## config.mk

```make
export PLATFORM = ihp-sg13g2
export DESIGN_NAME = game_state_uart_tx_flat
export DESIGN_NICKNAME = d
export VERILOG_FILES = /design/src/rtl/game_state_uart_tx_if.sv /design/src/rtl/game_state_uart_tx.sv /design/src/flat_wrapper.sv
export SDC_FILE = /design/constraint.sdc
export NUM_CORES = 1
export LEC_CHECK = 0
export BUFFER_PORTS_ARGS = -buffer_cell sg13g2_buf_4
export CAP_MARGIN = 30
export CORE_ASPECT_RATIO = 1.4
export CORE_MARGIN = 22
export CORE_UTILIZATION = 40
export CTS_BUF_LIST = sg13g2_buf_8
export CTS_CLUSTER_SIZE = 4
export DETAILED_ROUTE_END_ITERATION = 10
export HOLD_SLACK_MARGIN = 0.15
export PLACE_DENSITY_LB_ADDON = 0.3
export SYNTH_ARGS = -nofsm -noshare
export SYNTH_HDL_FRONTEND = slang
export SYNTH_SLANG_ARGS = --single-unit
```

## constraint.sdc

```tcl
create_clock -name clk -period 1.9 [get_ports clk]
set_clock_uncertainty 0.05 [all_clocks]
set_input_delay 0.38 -clock clk [delete_from_list [all_inputs] [get_ports clk]]
set_output_delay 0.38 -clock clk [all_outputs]
set_load 0.05 [all_outputs]
```

## src/rtl/game_state_uart_tx_if.sv

```systemverilog
// Snapshot/request bundle and UART line for game_state_uart_tx.
// The master drives send and the game state. The slave is the transmitter.
interface game_state_uart_tx_if;
  logic       send;
  logic [1:0] correct_door_1;
  logic [1:0] correct_door_2;
  logic [1:0] player_1_pos;
  logic [1:0] player_2_pos;
  logic [1:0] p1_lives;
  logic [1:0] p2_lives;
  logic       time_up;
  logic       serial_out;
  logic       busy;
  logic       done;

  modport master (
    output send, correct_door_1, correct_door_2, player_1_pos, player_2_pos,
           p1_lives, p2_lives, time_up,
    input  serial_out, busy, done
  );

  modport slave (
    input  send, correct_door_1, correct_door_2, player_1_pos, player_2_pos,
           p1_lives, p2_lives, time_up,
    output serial_out, busy, done
  );
endinterface

```

## src/rtl/game_state_uart_tx.sv

```systemverilog
// 8N1 UART sender of {HEADER, state, status} game-state packets; the start bit appears one edge after send is seen in IDLE.
// A send arriving while busy or during done is dropped, not queued. PACKET_CHECKSUM_EN appends an XOR checksum byte.
module game_state_uart_tx #(
  parameter int         CLKS_PER_BIT = 217,
  parameter logic [7:0] HEADER       = 8'hA5
) (
  input  logic                 clk,
  input  logic                 reset,
  game_state_uart_tx_if.slave  tx_if
);

`ifdef PACKET_CHECKSUM_EN
  localparam int NBYTES = 4;
`else
  localparam int NBYTES = 3;
`endif
  localparam int                BAUD_W    = $clog2(CLKS_PER_BIT);
  localparam logic [BAUD_W-1:0] BAUD_LAST = BAUD_W'(CLKS_PER_BIT - 1);
  localparam logic [1:0]        LAST_BYTE = 2'(NBYTES - 1);

  typedef struct packed {
    logic [7:0] state_byte;
    logic [7:0] status_byte;
  } snap_t;

  typedef enum logic [2:0] {
    S_IDLE,
    S_START,
    S_DATA,
    S_STOP,
    S_DONE
  } state_t;

  state_t            state_q, state_d;
  logic [BAUD_W-1:0] baud_q, baud_d;
  logic [2:0]        bit_q, bit_d;
  logic [1:0]        byte_q, byte_d;
  snap_t             snap_q, snap_d;
  logic              serial_q, serial_d;
  logic              busy_q, busy_d;
  logic              done_q, done_d;
  logic              baud_wrap;
  logic [7:0]        tx_byte;

  assign baud_wrap = (baud_q == BAUD_LAST);

  always_comb begin
    state_d = state_q;
    baud_d  = baud_q;
    bit_d   = bit_q;
    byte_d  = byte_q;
    snap_d  = snap_q;
    case (state_q)
      S_IDLE: begin
        if (tx_if.send) begin
          state_d            = S_START;
          baud_d             = '0;
          bit_d              = '0;
          byte_d             = '0;
          snap_d.state_byte  = {tx_if.correct_door_1, tx_if.correct_door_2,
                                tx_if.player_1_pos, tx_if.player_2_pos};
          snap_d.status_byte = {3'b000, tx_if.time_up, tx_if.p1_lives, tx_if.p2_lives};
        end
      end
      S_START: begin
        if (baud_wrap) begin
          baud_d  = '0;
          bit_d   = '0;
          state_d = S_DATA;
        end else begin
          baud_d = baud_q + BAUD_W'(1);
        end
      end
      S_DATA: begin
        if (baud_wrap) begin
          baud_d = '0;
          if (bit_q == 3'd7) begin
            state_d = S_STOP;
          end else begin
            bit_d = bit_q + 3'd1;
          end
        end else begin
          baud_d = baud_q + BAUD_W'(1);
        end
      end
      S_STOP: begin
        if (baud_wrap) begin
          baud_d = '0;
          bit_d  = '0;
          // Next byte starts immediately; only the last stop bit leads to DONE.
          if (byte_q == LAST_BYTE) begin
            state_d = S_DONE;
            byte_d  = '0;
          end else begin
            state_d = S_START;
            byte_d  = byte_q + 2'd1;
          end
        end else begin
          baud_d = baud_q + BAUD_W'(1);
        end
      end
      S_DONE: begin
        state_d = S_IDLE;
      end
      default: begin
        state_d = S_IDLE;
        baud_d  = '0;
        bit_d   = '0;
        byte_d  = '0;
      end
    endcase
  end

  always_comb begin
    case (byte_d)
      2'd0:    tx_byte = HEADER;
      2'd1:    tx_byte = snap_q.state_byte;
      2'd2:    tx_byte = snap_q.status_byte;
`ifdef PACKET_CHECKSUM_EN
      default: tx_byte = HEADER ^ snap_q.state_byte ^ snap_q.status_byte;
`else
      default: tx_byte = HEADER;
`endif
    endcase
  end

  // Outputs are decoded from the next state so the line is driven straight from a flop.
  always_comb begin
    serial_d = 1'b1;
    busy_d   = 1'b0;
    done_d   = 1'b0;
    case (state_d)
      S_START: begin
        serial_d = 1'b0;
        busy_d   = 1'b1;
      end
      S_DATA: begin
        serial_d = tx_byte[bit_d];
        busy_d   = 1'b1;
      end
      S_STOP: begin
        busy_d = 1'b1;
      end
      S_DONE: begin
        done_d = 1'b1;
      end
      default: begin
        serial_d = 1'b1;
      end
    endcase
  end

  always_ff @(posedge clk) begin
    if (reset) begin
      state_q  <= S_IDLE;
      baud_q   <= '0;
      bit_q    <= '0;
      byte_q   <= '0;
      snap_q   <= '0;
      serial_q <= 1'b1;
      busy_q   <= 1'b0;
      done_q   <= 1'b0;
    end else begin
      state_q  <= state_d;
      baud_q   <= baud_d;
      bit_q    <= bit_d;
      byte_q   <= byte_d;
      snap_q   <= snap_d;
      serial_q <= serial_d;
      busy_q   <= busy_d;
      done_q   <= done_d;
    end
  end

  assign tx_if.serial_out = serial_q;
  assign tx_if.busy       = busy_q;
  assign tx_if.done       = done_q;

endmodule

```

## src/flat_wrapper.sv

```systemverilog
// flat-port wrapper written by rule: the top's interface ports become plain ports
module game_state_uart_tx_flat 
#(
  parameter int         CLKS_PER_BIT = 217,
  parameter logic [7:0] HEADER       = 8'hA5
)
  (clk, reset, tx_if_send, tx_if_correct_door_1, tx_if_correct_door_2, tx_if_player_1_pos, tx_if_player_2_pos, tx_if_p1_lives, tx_if_p2_lives, tx_if_time_up, tx_if_serial_out, tx_if_busy, tx_if_done);
  game_state_uart_tx_if tx_if_i ();
  input  logic clk;
  input  logic reset;
  input wire logic [$bits(tx_if_i.send)-1:0] tx_if_send;
  input wire logic [$bits(tx_if_i.correct_door_1)-1:0] tx_if_correct_door_1;
  input wire logic [$bits(tx_if_i.correct_door_2)-1:0] tx_if_correct_door_2;
  input wire logic [$bits(tx_if_i.player_1_pos)-1:0] tx_if_player_1_pos;
  input wire logic [$bits(tx_if_i.player_2_pos)-1:0] tx_if_player_2_pos;
  input wire logic [$bits(tx_if_i.p1_lives)-1:0] tx_if_p1_lives;
  input wire logic [$bits(tx_if_i.p2_lives)-1:0] tx_if_p2_lives;
  input wire logic [$bits(tx_if_i.time_up)-1:0] tx_if_time_up;
  output wire logic [$bits(tx_if_i.serial_out)-1:0] tx_if_serial_out;
  output wire logic [$bits(tx_if_i.busy)-1:0] tx_if_busy;
  output wire logic [$bits(tx_if_i.done)-1:0] tx_if_done;
  assign tx_if_i.send = tx_if_send;
  assign tx_if_i.correct_door_1 = tx_if_correct_door_1;
  assign tx_if_i.correct_door_2 = tx_if_correct_door_2;
  assign tx_if_i.player_1_pos = tx_if_player_1_pos;
  assign tx_if_i.player_2_pos = tx_if_player_2_pos;
  assign tx_if_i.p1_lives = tx_if_p1_lives;
  assign tx_if_i.p2_lives = tx_if_p2_lives;
  assign tx_if_i.time_up = tx_if_time_up;
  assign tx_if_serial_out = tx_if_i.serial_out;
  assign tx_if_busy = tx_if_i.busy;
  assign tx_if_done = tx_if_i.done;
  game_state_uart_tx #(.CLKS_PER_BIT(CLKS_PER_BIT), .HEADER(HEADER)) u_core (.clk(clk), .reset(reset), .tx_if(tx_if_i));
endmodule
```

# ---- Word-level counts from Yosys, hierarchy flattened
# Index checks and enable logic that the tools add are counted.
dict set report word_totals {
  wordCells 60
  in_bits 16
  register_bits 32
  out_inout_bits 3
}
dict set report op_classes {
  n_eq_ne 14
  n_reduce_logical 7
  magnitude_cmp 1
  mux 25
  bitwise 1
  add_sub_neg 3
}
# op n
set op_table {}
lappend op_table {{2-to-1 mux 3 bit} 10}
lappend op_table {{case mux 3 bit (4 select lines)} 2}
lappend op_table {{case mux 8 bit (3 select lines)} 1}
lappend op_table {{2-to-1 mux 8 bit} 2}
lappend op_table {{case mux 8 bit (2 select lines)} 1}
lappend op_table {{== test 3 x 2 -> 1 bit, second input constant} 4}
lappend op_table {{== test 3 bit, second input constant} 3}
lappend op_table {{OR reduction 3 bit} 3}
lappend op_table {{adder 8 x 1 -> 8 bit, second input constant} 1}
lappend op_table {{== test 8 bit, second input constant} 1}
lappend op_table {{== test 3 x 1 -> 1 bit, second input constant} 2}
lappend op_table {{2-to-1 mux 2 bit} 3}
lappend op_table {{case mux 2 bit (3 select lines)} 1}
lappend op_table {{== test 2 bit, second input constant} 2}
lappend op_table {{< comparator 3 x 4 -> 1 bit, second input constant} 1}
lappend op_table {{AND reduction 2 bit} 2}
lappend op_table {{adder 3 x 1 -> 3 bit, second input constant} 1}
lappend op_table {{binary-select mux 1 bit (select 3 bit)} 1}
lappend op_table {{logical NOT 3 bit} 1}
lappend op_table {{2-to-1 mux 1 bit} 3}
lappend op_table {{adder 2 x 1 -> 2 bit, second input constant} 1}
lappend op_table {{== test 2 x 1 -> 1 bit, second input constant} 1}
lappend op_table {{inequality test 2 bit, second input constant} 1}
lappend op_table {{case mux 1 bit (2 select lines)} 1}
lappend op_table {{2 further kinds} 2}

# ---- Logic depth before layout (Yosys ltp)
# Gate-level depths: netlist of run 1.
dict set report depth {
  ltp_word 9
  depth_mapped 10
  depth_no_buf 8
}

# ---- Least setup slack after synthesis of run 1
# Ideal clock, no wire load.
dict set report synth_timing {
  kind {reg2reg}
  from {reg u_core.state_q[2]}
  to {reg u_core.serial_q, in the netlist u_core.tx_if.serial_out}
  path_slack_ps 400
  setup_time_ps 129
  t_arrival_ps 1321
  period_less_slack_ps 1500
  path_stages_with_launch 10
  required_ps 1721
  cell_sequence {dfrbpq_1 nand2b_1 nor2_1 nand3_1 a22oi_1 buf_8 mux2_1 a221oi_1 nand3b_1 a22oi_1}
}
dict set report synth_via {
  elab_chain_cells 8
  word_cells_on_any_way 23
}
# element line_no
set synth_rtl {}
lappend synth_rtl {{start: declaration} game_state_uart_tx.sv:34} ;# state_t state_q, state_d;
lappend synth_rtl {{start signal: assignment} game_state_uart_tx.sv:164} ;# state_q <= state_d;
lappend synth_rtl {{== test 3 bit (tied with other cells)} game_state_uart_tx.sv:53} ;# case (state_q)
lappend synth_rtl {{OR reduction 3 bit (no line)} n/a}
lappend synth_rtl {{case mux 2 bit (3 select lines)} game_state_uart_tx.sv:53}
lappend synth_rtl {{== test 2 bit or == test 2 x 1 -> 1 bit (tied branches)} game_state_uart_tx.sv:115} ;# case (byte_d)
lappend synth_rtl {{case mux 8 bit (2 select lines)} game_state_uart_tx.sv:115}
lappend synth_rtl {{binary-select mux 1 bit (select 3 bit)} game_state_uart_tx.sv:138} ;# serial_d = tx_byte[bit_d];
lappend synth_rtl {{2-to-1 mux 1 bit (implied by the code)} game_state_uart_tx.sv:138}
lappend synth_rtl {{case mux 1 bit (2 select lines) *} game_state_uart_tx.sv:132} ;# case (state_d)
lappend synth_rtl {{end signal: assignment} game_state_uart_tx.sv:169} ;# serial_q <= serial_d;
lappend synth_rtl {{end: declaration} game_state_uart_tx.sv:39} ;# logic serial_q, serial_d;
# Every way passes the cells marked *; elsewhere a longest branch is shown, timed or not. The select of a mux whose other input is x is not followed.
# A chain may end at the register's enable or synchronous reset.

# ---- Final worst setup path of run 1
dict set report layout_timing {
  from {reg u_core.state_q[1]}
  to {reg u_core.serial_q, in the netlist u_core.tx_if.serial_out}
}
# Same word-level chain as after synthesis.

==> impl_metrics.env, run 1 <==
export IMPL_r2r_start="u_core.state_q[1]"
export IMPL_drive_gt1_share_pct=13.7
export IMPL_preCtsSetupSlack_ns=0.225
export IMPL_syn_mean_instance_area_sq_um=15.7
export IMPL_max_cap_viol_count=0
export IMPL_taps=0
export IMPL_cts_reportedPaths_clkPinSlew_ns=0.03
export IMPL_drtAntennaViolNets=0
export IMPL_setup_violations=0
export IMPL_rsz0062_at_grt="no"
export IMPL_layout_setup_ws_ns=0.207
export IMPL_wl_metal3_um=1960
export IMPL_post_drt_wl_per_cell_um=19.7
export IMPL_antenna_found_initial=0
export IMPL_grt_ovfl_total=0
export IMPL_finalCritPeriodShare_pct=89.1
export IMPL_design_area_sq_mm=0.00384
export IMPL_grt_use_total_pct=4.44
export IMPL_ir_drop_v=0.00297
export IMPL_slew_headroom_pct=90.4
export IMPL_fin_tns_setup_ns=0
export IMPL_hold_buffers=0
export IMPL_drv_fanout=0
export IMPL_grt_first_pass_wirelength_um=8400
export IMPL_port_buffers=18
export IMPL_tightest_slew_ns=0.242
export IMPL_htreeDepth=3
export IMPL_drcViolationCount=0
export IMPL_die_width_um=119
export IMPL_place_area_sq_mm=0.00362
export IMPL_cts_sinks=31
export IMPL_hold_viol=0
export IMPL_dp_hpwl_um=4040
export IMPL_maxSlewViolCount=0
export IMPL_first_iter_violations=85
export IMPL_worstPathRequired_ns=1.89
export IMPL_wl_metal2_um=3040
export IMPL_drt_pass1_iter_count=4
export IMPL_dp_cells=252
export IMPL_fmax_mhz=591
export IMPL_r2r_end="u_core.tx_if.serial_out"
export IMPL_period_needed_ns=1.69
export IMPL_syn_cell_area_sq_mm=0.00318
export IMPL_vias_per_cell=5.40
export IMPL_yosysWarnings=1
export IMPL_initial_core_util_pct=41.6
export IMPL_finalWirelength_um=5170
export IMPL_hp_class="reg -> reg"
export IMPL_status="finished clean"
export IMPL_hold_path_end="u_core.snap_q[13]"
export IMPL_cts_tree="built"
export IMPL_root_buffer="buf_8"
export IMPL_diodes=0
export IMPL_postCtsSetupRepairBufs=0
export IMPL_grt_max_degree=9
export IMPL_clk_latency_ns=0.17
export IMPL_die_area_sq_mm=0.0178
export IMPL_ff2ff_path_depth=9
export IMPL_cts_buffers=9
export IMPL_final_util_pct=50.3
export IMPL_die_y_um=149
export IMPL_ys_ff_latch=31
export IMPL_worst_setup_path_end_kind="register"
export IMPL_fin_nets=279
export IMPL_synth_cell_types=34
export IMPL_rows=27
export IMPL_total_leakage_power_nw=251
export IMPL_final_cells=262
export IMPL_num_vias=1415
export IMPL_worst_setup_path_start_kind="register"
export IMPL_post_cts_resized=0
export IMPL_crit_type="reg -> reg"
export IMPL_min_delay_start="u_core.snap_q[13]"
export IMPL_power_density_mw_per_mm2=399
export IMPL_arrival_ns=1.69
export IMPL_coreArea_sq_mm=0.00764
export IMPL_dr_wl_metal4_um=172
export IMPL_area_delta_synth_final_pct=20.9
export IMPL_crit_fanout=7
export IMPL_worstHoldPathCells=2
export IMPL_place_congestion=0.474
export IMPL_synth_seq_area_share_pct=47.8
export IMPL_first_global_vias=1443
export IMPL_boundaryPins=19
export IMPL_rrSetupSlack_ns=0.21
export IMPL_cts_buffer_depth=2
export IMPL_synthFlopType="dfrbpq_1"
export IMPL_syn_inst=203
-- synthesized netlist by cell type, types with 4 or more instances --
cell	instances	area (sq um)
buf_1	5	36.3
inv_1	8	43.5
xnor2_1	6	87.1
nor2b_1	9	81.6
a22oi_1	5	54.2
nand2b_1	8	72.6
nand3_1	6	54.4
dfrbpq_1	31	1520
o21ai_1	5	45.4
nor2_1	9	65.3
a21o_1	4	50.8
nand2_1	40	290
a21oi_1	19	172
nor3_1	5	45.4
and2_1	10	90.7
-- logic make-up (layout without fill, tap and decap cells) --
logic type             Yosys count  in the layout  share of synthesized area [%]
multiplexers                     5              5                           3.03
buffers and inverters           18             47                           4.91
flip-flops                      31             31                           47.8
AO/OA/AOI/OAI                   37             37                           12.0
XOR/XNOR                         8              8                           3.66
AND/OR/NAND/NOR                103            103                           28.4
other                            1             31                          0.228
-- layout make-up --
type / instances / area (sq um)
clock buffers: 9 / 212
tie cells: 31 / 225
multi-input cells: 153 / 1500
flip-flops and latches: 31 / 1520
fillers: 458 / 3800
inverters: 8 / 43.5
clock inverters: 1 / 5.44
repair buffers: 29 / 341
-- where the power goes --
group | switching (W) | total, W | internal, W
logic | 0.0000461 | 0.0000851 | 0.0000389
registers | 0.00000836 | 0.000917 | 0.000909
clock network | 0.000181 | 0.000529 | 0.000348
-- registers in the layout, indices dropped and copies added (netlist names) --
| register | flops |
|---|---|
| u_core.tx_if.busy | 1 |
| u_core.bit_q | 3 |
| u_core.state_q | 3 |
| u_core.tx_if.serial_out | 1 |
| u_core.byte_q | 2 |
| u_core.snap_q | 13 |
| u_core.baud_q | 8 |
-- stage by stage --
stage,hold WS [ns],total power [W]
after floorplan,0.226,0.000976
after global routing,0.265,0.00158
after global placement,0.240,0.00101
final,0.243,0.00153
after CTS,0.248,0.00155
after detailed placement,0.242,0.00101
-- how the worst max path moves through the flow --
stage                                 start                 endpoint  slack [ns]  cells after the start
after detailed placement   u_core.baud_q[6]  u_core.tx_if.serial_out        0.23                      9
after global placement    u_core.state_q[1]  u_core.tx_if.serial_out        0.24                      9
final                     u_core.state_q[1]  u_core.tx_if.serial_out        0.21                      9
after floorplan           u_core.state_q[2]  u_core.tx_if.serial_out        0.40                      9
after global routing       u_core.baud_q[2]  u_core.tx_if.serial_out        0.06                      9
after CTS                  u_core.baud_q[6]  u_core.tx_if.serial_out        0.21                      9
-- cell usage in the layout, fill, tap and decap left out, drive strengths merged, types with 3 or more instances in the layout --
cell	instances
dfrbpq	31
nand3	6
nor2	9
mux2	5
nand2	40
nor3	6
a21o	4
a221oi	3
a22oi	5
nand2b	8
o21ai	5
a21oi	20
inv	9
buf	38
and2	11
or2	3
xnor2	6
tiehi	31
nor2b	11
-- worst max-delay path, cell delays in order (launching register included) --
cell	delay [ns]
dfrbpq_1	0.24
nand2b_1	0.11
nor2_1	0.21
nand3_1	0.13
a22oi_1	0.20
buf_1	0.19
mux2_2	0.21
o21ai_1	0.08
nand2b_1	0.09
a22oi_1	0.06
-- layer usage --
| metal | part of all wire (%) | global-route usage [%] | vias to the layer above |
|---|---|---|---|
| Metal1 | - | - | 797 |
| Metal3 | 38 | 5.89 | 22 |
| Metal2 | 59 | 12.8 | 596 |
| Metal4 | 3.3 | 0 | 0 |
| Metal5 | 0 | 0 | - |
Power figures use the tool's default switching activity.
==> run 2: changes to the inputs <==
RECOVER_POWER = 100   (was not set)
==> run 2 against run 1 <==
  * Die area did not move
  * Cell count did not move
  * Via count rose by 0.21%
  * Count of clock-buffer cells in the layout did not move
  * Maximum frequency rose by 0.11%
  * Clock power barely moved
  * Core utilization fell by 0.28 points
  * Wire length rose by 0.15%
  * Critical path depth did not move
  * Global-route usage did not move
  * First-iteration DRC count fell by 5.9%
  * Critical endpoint unchanged
  * Largest cell class unchanged
  * Highest routed layer is now Metal5
==> impl_metrics.env, run 2 (synthesis gave the netlist of run 1 again) <==
export IMPL_die_area_sq_mm=0.0178
export IMPL_cts_sinks=31
export IMPL_tightest_slew_ns=0.241
export IMPL_p_switching_w=0.000236
export IMPL_slew_headroom_pct=90.4
export IMPL_cts_buffer_depth=2
export IMPL_antenna_found_initial=0
export IMPL_finalWirelength_um=5180
export IMPL_hp_class="reg -> reg"
export IMPL_drtAntennaViolNets=0
export IMPL_root_buffer="buf_8"
export IMPL_cts_tree="built"
export IMPL_maxSlewViolCount=0
export IMPL_taps=0
export IMPL_place_area_sq_mm=0.00362
export IMPL_diodes=0
export IMPL_drt_pass1_iter_count=4
export IMPL_largest_register="u_core.snap_q"
export IMPL_worstHoldPathCells=2
export IMPL_fin_tns_setup_ns=0
export IMPL_cts_buffers=9
export IMPL_place_congestion=0.474
export IMPL_crit_type="reg -> reg"
export IMPL_seqPwrFrac_pct=60.0
export IMPL_top_usage_layer="Metal2"
export IMPL_period_needed_ns=1.69
export IMPL_design_area_sq_mm=0.00382
export IMPL_grt_use_metal4_pct=0
export IMPL_grt_first_pass_wirelength_um=8400
export IMPL_rrSetupSlack_ns=0.21
export IMPL_grt_use_total_pct=4.44
export IMPL_drcViolationCount=0
export IMPL_dp_hpwl_um=4040
export IMPL_reg_top3="u_core.snap_q: 13 flops, u_core.baud_q: 8 flops"
export IMPL_post_cts_resized=0
export IMPL_use_metal3_pct=5.89
export IMPL_fin_nets=279
export IMPL_worst_setup_path_end_kind="register"
export IMPL_metal2_usage_pct=12.8
export IMPL_startpoint="u_core.state_q[1]"
export IMPL_status="finished clean"
export IMPL_die_width_um=119
export IMPL_postCtsSetupRepairBufs=0
export IMPL_htreeDepth=3
export IMPL_r2r_start="u_core.state_q[1]"
export IMPL_initial_core_util_pct=41.6
export IMPL_finalCritPeriodShare_pct=89.0
export IMPL_post_drt_wl_per_cell_um=19.8
export IMPL_arrival_ns=1.69
export IMPL_worst_setup_path_start_kind="register"
export IMPL_port_buffers=18
export IMPL_ir_drop_v=0.00297
export IMPL_drive_gt1_share_pct=12.6
export IMPL_num_vias=1418
export IMPL_intPower_w=0.00129
export IMPL_switching_share_pct=15.4
export IMPL_crit_path_end="u_core.tx_if.serial_out"
export IMPL_layout_commonest_cell="nand2_1"
export IMPL_largest_reg_flops=13
export IMPL_fmax_mhz=591
export IMPL_boundaryPins=19
export IMPL_holdWs_ns=0.243
export IMPL_cts_reportedPaths_clkPinSlew_ns=0.03
export IMPL_drv_fanout=0
export IMPL_ff2ff_path_depth=9
export IMPL_worstPathRequired_ns=1.89
export IMPL_final_cell_mix="nand2_1, dfrbpq_1, tiehi, a21oi_1, buf_4"
export IMPL_r2r_end="u_core.tx_if.serial_out"
export IMPL_hold_viol=0
export IMPL_rows=27
export IMPL_max_cap_viol_count=0
export IMPL_grt_ovfl_total=0
export IMPL_area_delta_synth_final_pct=20.2
export IMPL_crit_fanout=7
export IMPL_coreArea_sq_mm=0.00764
export IMPL_hold_buffers=0
export IMPL_comb_power_share_pct=5.4
export IMPL_first_global_vias=1443
export IMPL_setup_violations=0
export IMPL_first_iter_violations=80
export IMPL_p_clk_share_pct=34.6
export IMPL_power_density_mw_per_mm2=401
export IMPL_vias_per_cell=5.41
export IMPL_clk_latency_ns=0.17
export IMPL_rsz0062_at_grt="no"
export IMPL_die_y_um=149
export IMPL_grt_max_degree=9
export IMPL_total_leakage_power_nw=252
## run 2: cell types whose count changed in the layout (fill, tap and decap cells not counted)
cell and delta:
buf_1 +3, buf_4 -3
## run 2: final cells by class
class	count	area, sq um
clock inverter	1	5.44
sequential	31	1520
inverter	8	43.5
fill	459	3820
timing repair buffer	29	319
tie	31	225
multi-input combinational	153	1500
clock buffer	9	212
## run 2: worst min-delay path by stage
stage,slack [ns],to,startpoint
2_1_floorplan,0.23,u_core.snap_q[3],u_core.snap_q[3]
3_3_place_gp,0.24,u_core.snap_q[13],u_core.snap_q[13]
3_5_place_dp,0.24,u_core.snap_q[13],u_core.snap_q[13]
4_1_cts,0.25,u_core.snap_q[13],u_core.snap_q[13]
5_1_grt,0.26,u_core.snap_q[13],u_core.snap_q[13]
6_report,0.24,u_core.snap_q[13],u_core.snap_q[13]
## run 2: power groups by stage
stage | combinational (W) | clock (W) | sequential (W)
floorplan | 0.0000500 | 0 | 0.000926
global placement | 0.0000851 | 0 | 0.000924
detailed placement | 0.0000856 | 0 | 0.000924
CTS | 0.0000860 | 0.000542 | 0.000917
global route | 0.0000937 | 0.000569 | 0.000918
finish | 0.0000832 | 0.000529 | 0.000917
## run 2: per-layer routing
metal   part of all wire (%)  vias up  routed length, um
Metal2                    59      595               3080
Metal3                    38       25               1950
Metal5                 0.096        -                  5
Metal1                     -      796                  -
Metal4                   2.8        2                147
## run 2: critical path, stage by stage, from the launching register on
cell      delay [ns]
dfrbpq_1        0.24
nand2b_1        0.11
nor2_1          0.21
nand3_1         0.13
a22oi_1         0.20
buf_1           0.19
mux2_2          0.21
o21ai_1         0.08
nand2b_1        0.09
a22oi_1         0.06
## run 2: through the flow
step	std cells	setup slack, ns	utilization, %	power, W
3_3_place_gp	252	0.240	47.4	0.00101
6_report	262	0.209	50.0	0.00153
4_1_cts	262	0.212	50.3	0.00155
3_5_place_dp	252	0.225	47.4	0.00101
5_1_grt	262	0.0592	50.0	0.00158
2_1_floorplan	233	0.400	-	0.000976
==> run 3: changes to the inputs <==
CORE_MARGIN = not set   (was 22)
==> run 3 against run 2 <==
  * Count of clock-buffer cells in the layout unchanged
  * Sequential power about the same
  * Sequential cell count unchanged
  * Via count up 1.9%
  * Setup slack better by 0.0097 ns
  * Critical path depth down 1
  * Die area down 13%
  * Power about the same
  * Core utilization unchanged
  * Sequential share of layout area unchanged
  * First-iteration DRC count down 3.8%
  * Largest cell class unchanged
  * Highest routed layer is now Metal4
==> impl_metrics.env, run 3 (synthesis gave the netlist of run 1 again) <==
export IMPL_status="finished clean"
export IMPL_die_area_sq_mm=0.0155
export IMPL_p_clk_share_pct=34.6
export IMPL_fin_tns_setup_ns=0
export IMPL_first_iter_violations=77
export IMPL_die_width_um=110
export IMPL_vias_per_cell=5.52
export IMPL_crit_path_end="u_core.tx_if.serial_out"
export IMPL_largest_reg_flops=13
export IMPL_cts_reportedPaths_clkPinSlew_ns=0.03
export IMPL_worst_path_max_delay_cell="a22oi_1"
export IMPL_dp_hpwl_um=3930
export IMPL_cts_sinks=31
export IMPL_rrSetupSlack_ns=0.22
export IMPL_cp_top_family="simple AND/OR/NAND/NOR gates"
export IMPL_cts_tree="built"
export IMPL_setup_violations=0
export IMPL_min_delay_start="u_core.snap_q[3]"
export IMPL_cp_num_buf_inv=0
export IMPL_initial_core_util_pct=41.6
export IMPL_area_delta_synth_final_pct=20.2
export IMPL_r2r_start="u_core.baud_q[6]"
export IMPL_port_buffers=18
export IMPL_fin_nets=279
export IMPL_power_density_mw_per_mm2=400
export IMPL_layout_commonest_cell="nand2_1"
export IMPL_hp_class="reg -> reg"
export IMPL_r2r_end="u_core.tx_if.serial_out"
export IMPL_grt_ovfl_total=0
export IMPL_rows=27
export IMPL_path_cells="nor2b_2, and4_1, nand3_1, a22oi_1, mux2_1, a221oi_1, nand3b_1, a22oi_1"
export IMPL_rsz0062_at_grt="no"
export IMPL_largest_register="u_core.snap_q"
export IMPL_wl_metal3_um=2000
export IMPL_htreeDepth=3
export IMPL_final_cell_mix="nand2_1, dfrbpq_1, tiehi, a21oi_1, buf_4"
export IMPL_boundaryPins=19
export IMPL_ff2ff_path_depth=8
export IMPL_finalWirelength_um=5000
export IMPL_post_drt_wl_per_cell_um=19.1
export IMPL_crit_cells=8
export IMPL_coreArea_sq_mm=0.00764
export IMPL_diodes=0
export IMPL_seqPwrFrac_pct=60.0
export IMPL_startpoint="u_core.baud_q[6]"
export IMPL_root_buffer="buf_8"
export IMPL_reg_top3="u_core.snap_q: 13 flops, u_core.baud_q: 8 flops"
export IMPL_total_leakage_power_nw=250
export IMPL_worst_setup_path_start_kind="register"
export IMPL_max_cap_viol_count=0
export IMPL_maxSlewViolCount=0
export IMPL_cts_buffers=9
export IMPL_grt_first_pass_wirelength_um=8430
export IMPL_period_needed_ns=1.68
export IMPL_cts_buffer_depth=2
export IMPL_fmax_mhz=595
export IMPL_crit_path_frequent_cell="a22oi_1"
export IMPL_finalCritPeriodShare_pct=88.5
export IMPL_die_y_um=140
export IMPL_antenna_found_initial=0
export IMPL_arrival_ns=1.67
export IMPL_worstPathRequired_ns=1.89
export IMPL_intPower_w=0.00129
export IMPL_hold_viol=0
export IMPL_hold_buffers=0
export IMPL_slew_headroom_pct=85.4
export IMPL_drcViolationCount=0
export IMPL_switching_share_pct=15.3
export IMPL_final_cells=262
export IMPL_crit_type="reg -> reg"
export IMPL_max_stage_delay_ns=0.32
export IMPL_num_vias=1445
export IMPL_first_global_vias=1491
export IMPL_ir_drop_v=0.00325
export IMPL_drive_gt1_share_pct=12.6
export IMPL_dp_cells=252
export IMPL_nFillCells=475
export IMPL_postCtsSetupRepairBufs=0
export IMPL_grt_max_degree=9
export IMPL_drtAntennaViolNets=0
export IMPL_clk_latency_ns=0.17
export IMPL_crit_fanout=8
export IMPL_fin_total_pwr_w=0.00153
export IMPL_place_congestion=0.466
export IMPL_dr_wl_metal4_um=163
export IMPL_post_cts_resized=0
export IMPL_grt_use_total_pct=4.96
export IMPL_comb_power_share_pct=5.4
export IMPL_drt_pass1_iter_count=4
export IMPL_wl_metal2_um=2840
export IMPL_worst_setup_path_end_kind="register"
export IMPL_holdWs_ns=0.246
export IMPL_taps=0
export IMPL_p_switching_w=0.000235
export IMPL_tightest_slew_ns=0.367
export IMPL_drv_fanout=0
-- run 3: power by group through the flow --
| stage | combinational, W | sequential [W] | clock (W) |
|---|---|---|---|
| floorplan | 0.0000500 | 0.000926 | 0 |
| global placement | 0.0000845 | 0.000924 | 0 |
| finish | 0.0000830 | 0.000917 | 0.000528 |
| CTS | 0.0000855 | 0.000918 | 0.000540 |
| global route | 0.0000950 | 0.000919 | 0.000568 |
| detailed placement | 0.0000849 | 0.000924 | 0 |
-- run 3: layout make-up --
class | instances | area, sq um | share of cell area (%)
clock buffer | 9 | 212 | 5.56
clock inverter | 1 | 5.44 | 0.143
inverter | 8 | 43.5 | 1.14
multi-input combinational | 153 | 1500 | 39.1
sequential | 31 | 1520 | 39.8
tie | 31 | 225 | 5.89
timing repair buffer | 29 | 319 | 8.36
-- run 3: worst min path at each step --
stage                  endpoint  slack, ns  cells past startpoint
2_1_floorplan  u_core.snap_q[3]       0.23                      2
3_3_place_gp   u_core.snap_q[3]       0.24                      2
3_5_place_dp   u_core.snap_q[3]       0.24                      2
4_1_cts        u_core.snap_q[3]       0.25                      2
5_1_grt        u_core.snap_q[3]       0.26                      2
6_report       u_core.snap_q[3]       0.25                      2
-- run 3: stage by stage --
step,utilization (%),instance area [sq um],worst slack [ns]
detailed placement,47.4,3620,0.233
finish,50.0,3820,0.218
floorplan,-,3390,0.400
global route,50.0,3820,0.0248
CTS,50.3,3840,0.214
global placement,47.4,3620,0.229
-- run 3: routing by layer --
layer | vias up | GRT usage, % | part of all wire [%]
Metal1 | 797 | - | -
Metal2 | 612 | 13.4 | 57
Metal3 | 36 | 7.19 | 40
Metal4 | 0 | 0.0939 | 3.3
Metal5 | - | 0 | 0
-- run 3: worst reg2reg max path, stage by stage (launching register included) --
cell	delay, ns
dfrbpq_1	0.20
nor2b_2	0.13
and4_1	0.25
nand3_1	0.11
a22oi_1	0.32
mux2_1	0.24
a221oi_1	0.12
nand3b_1	0.10
a22oi_1	0.06
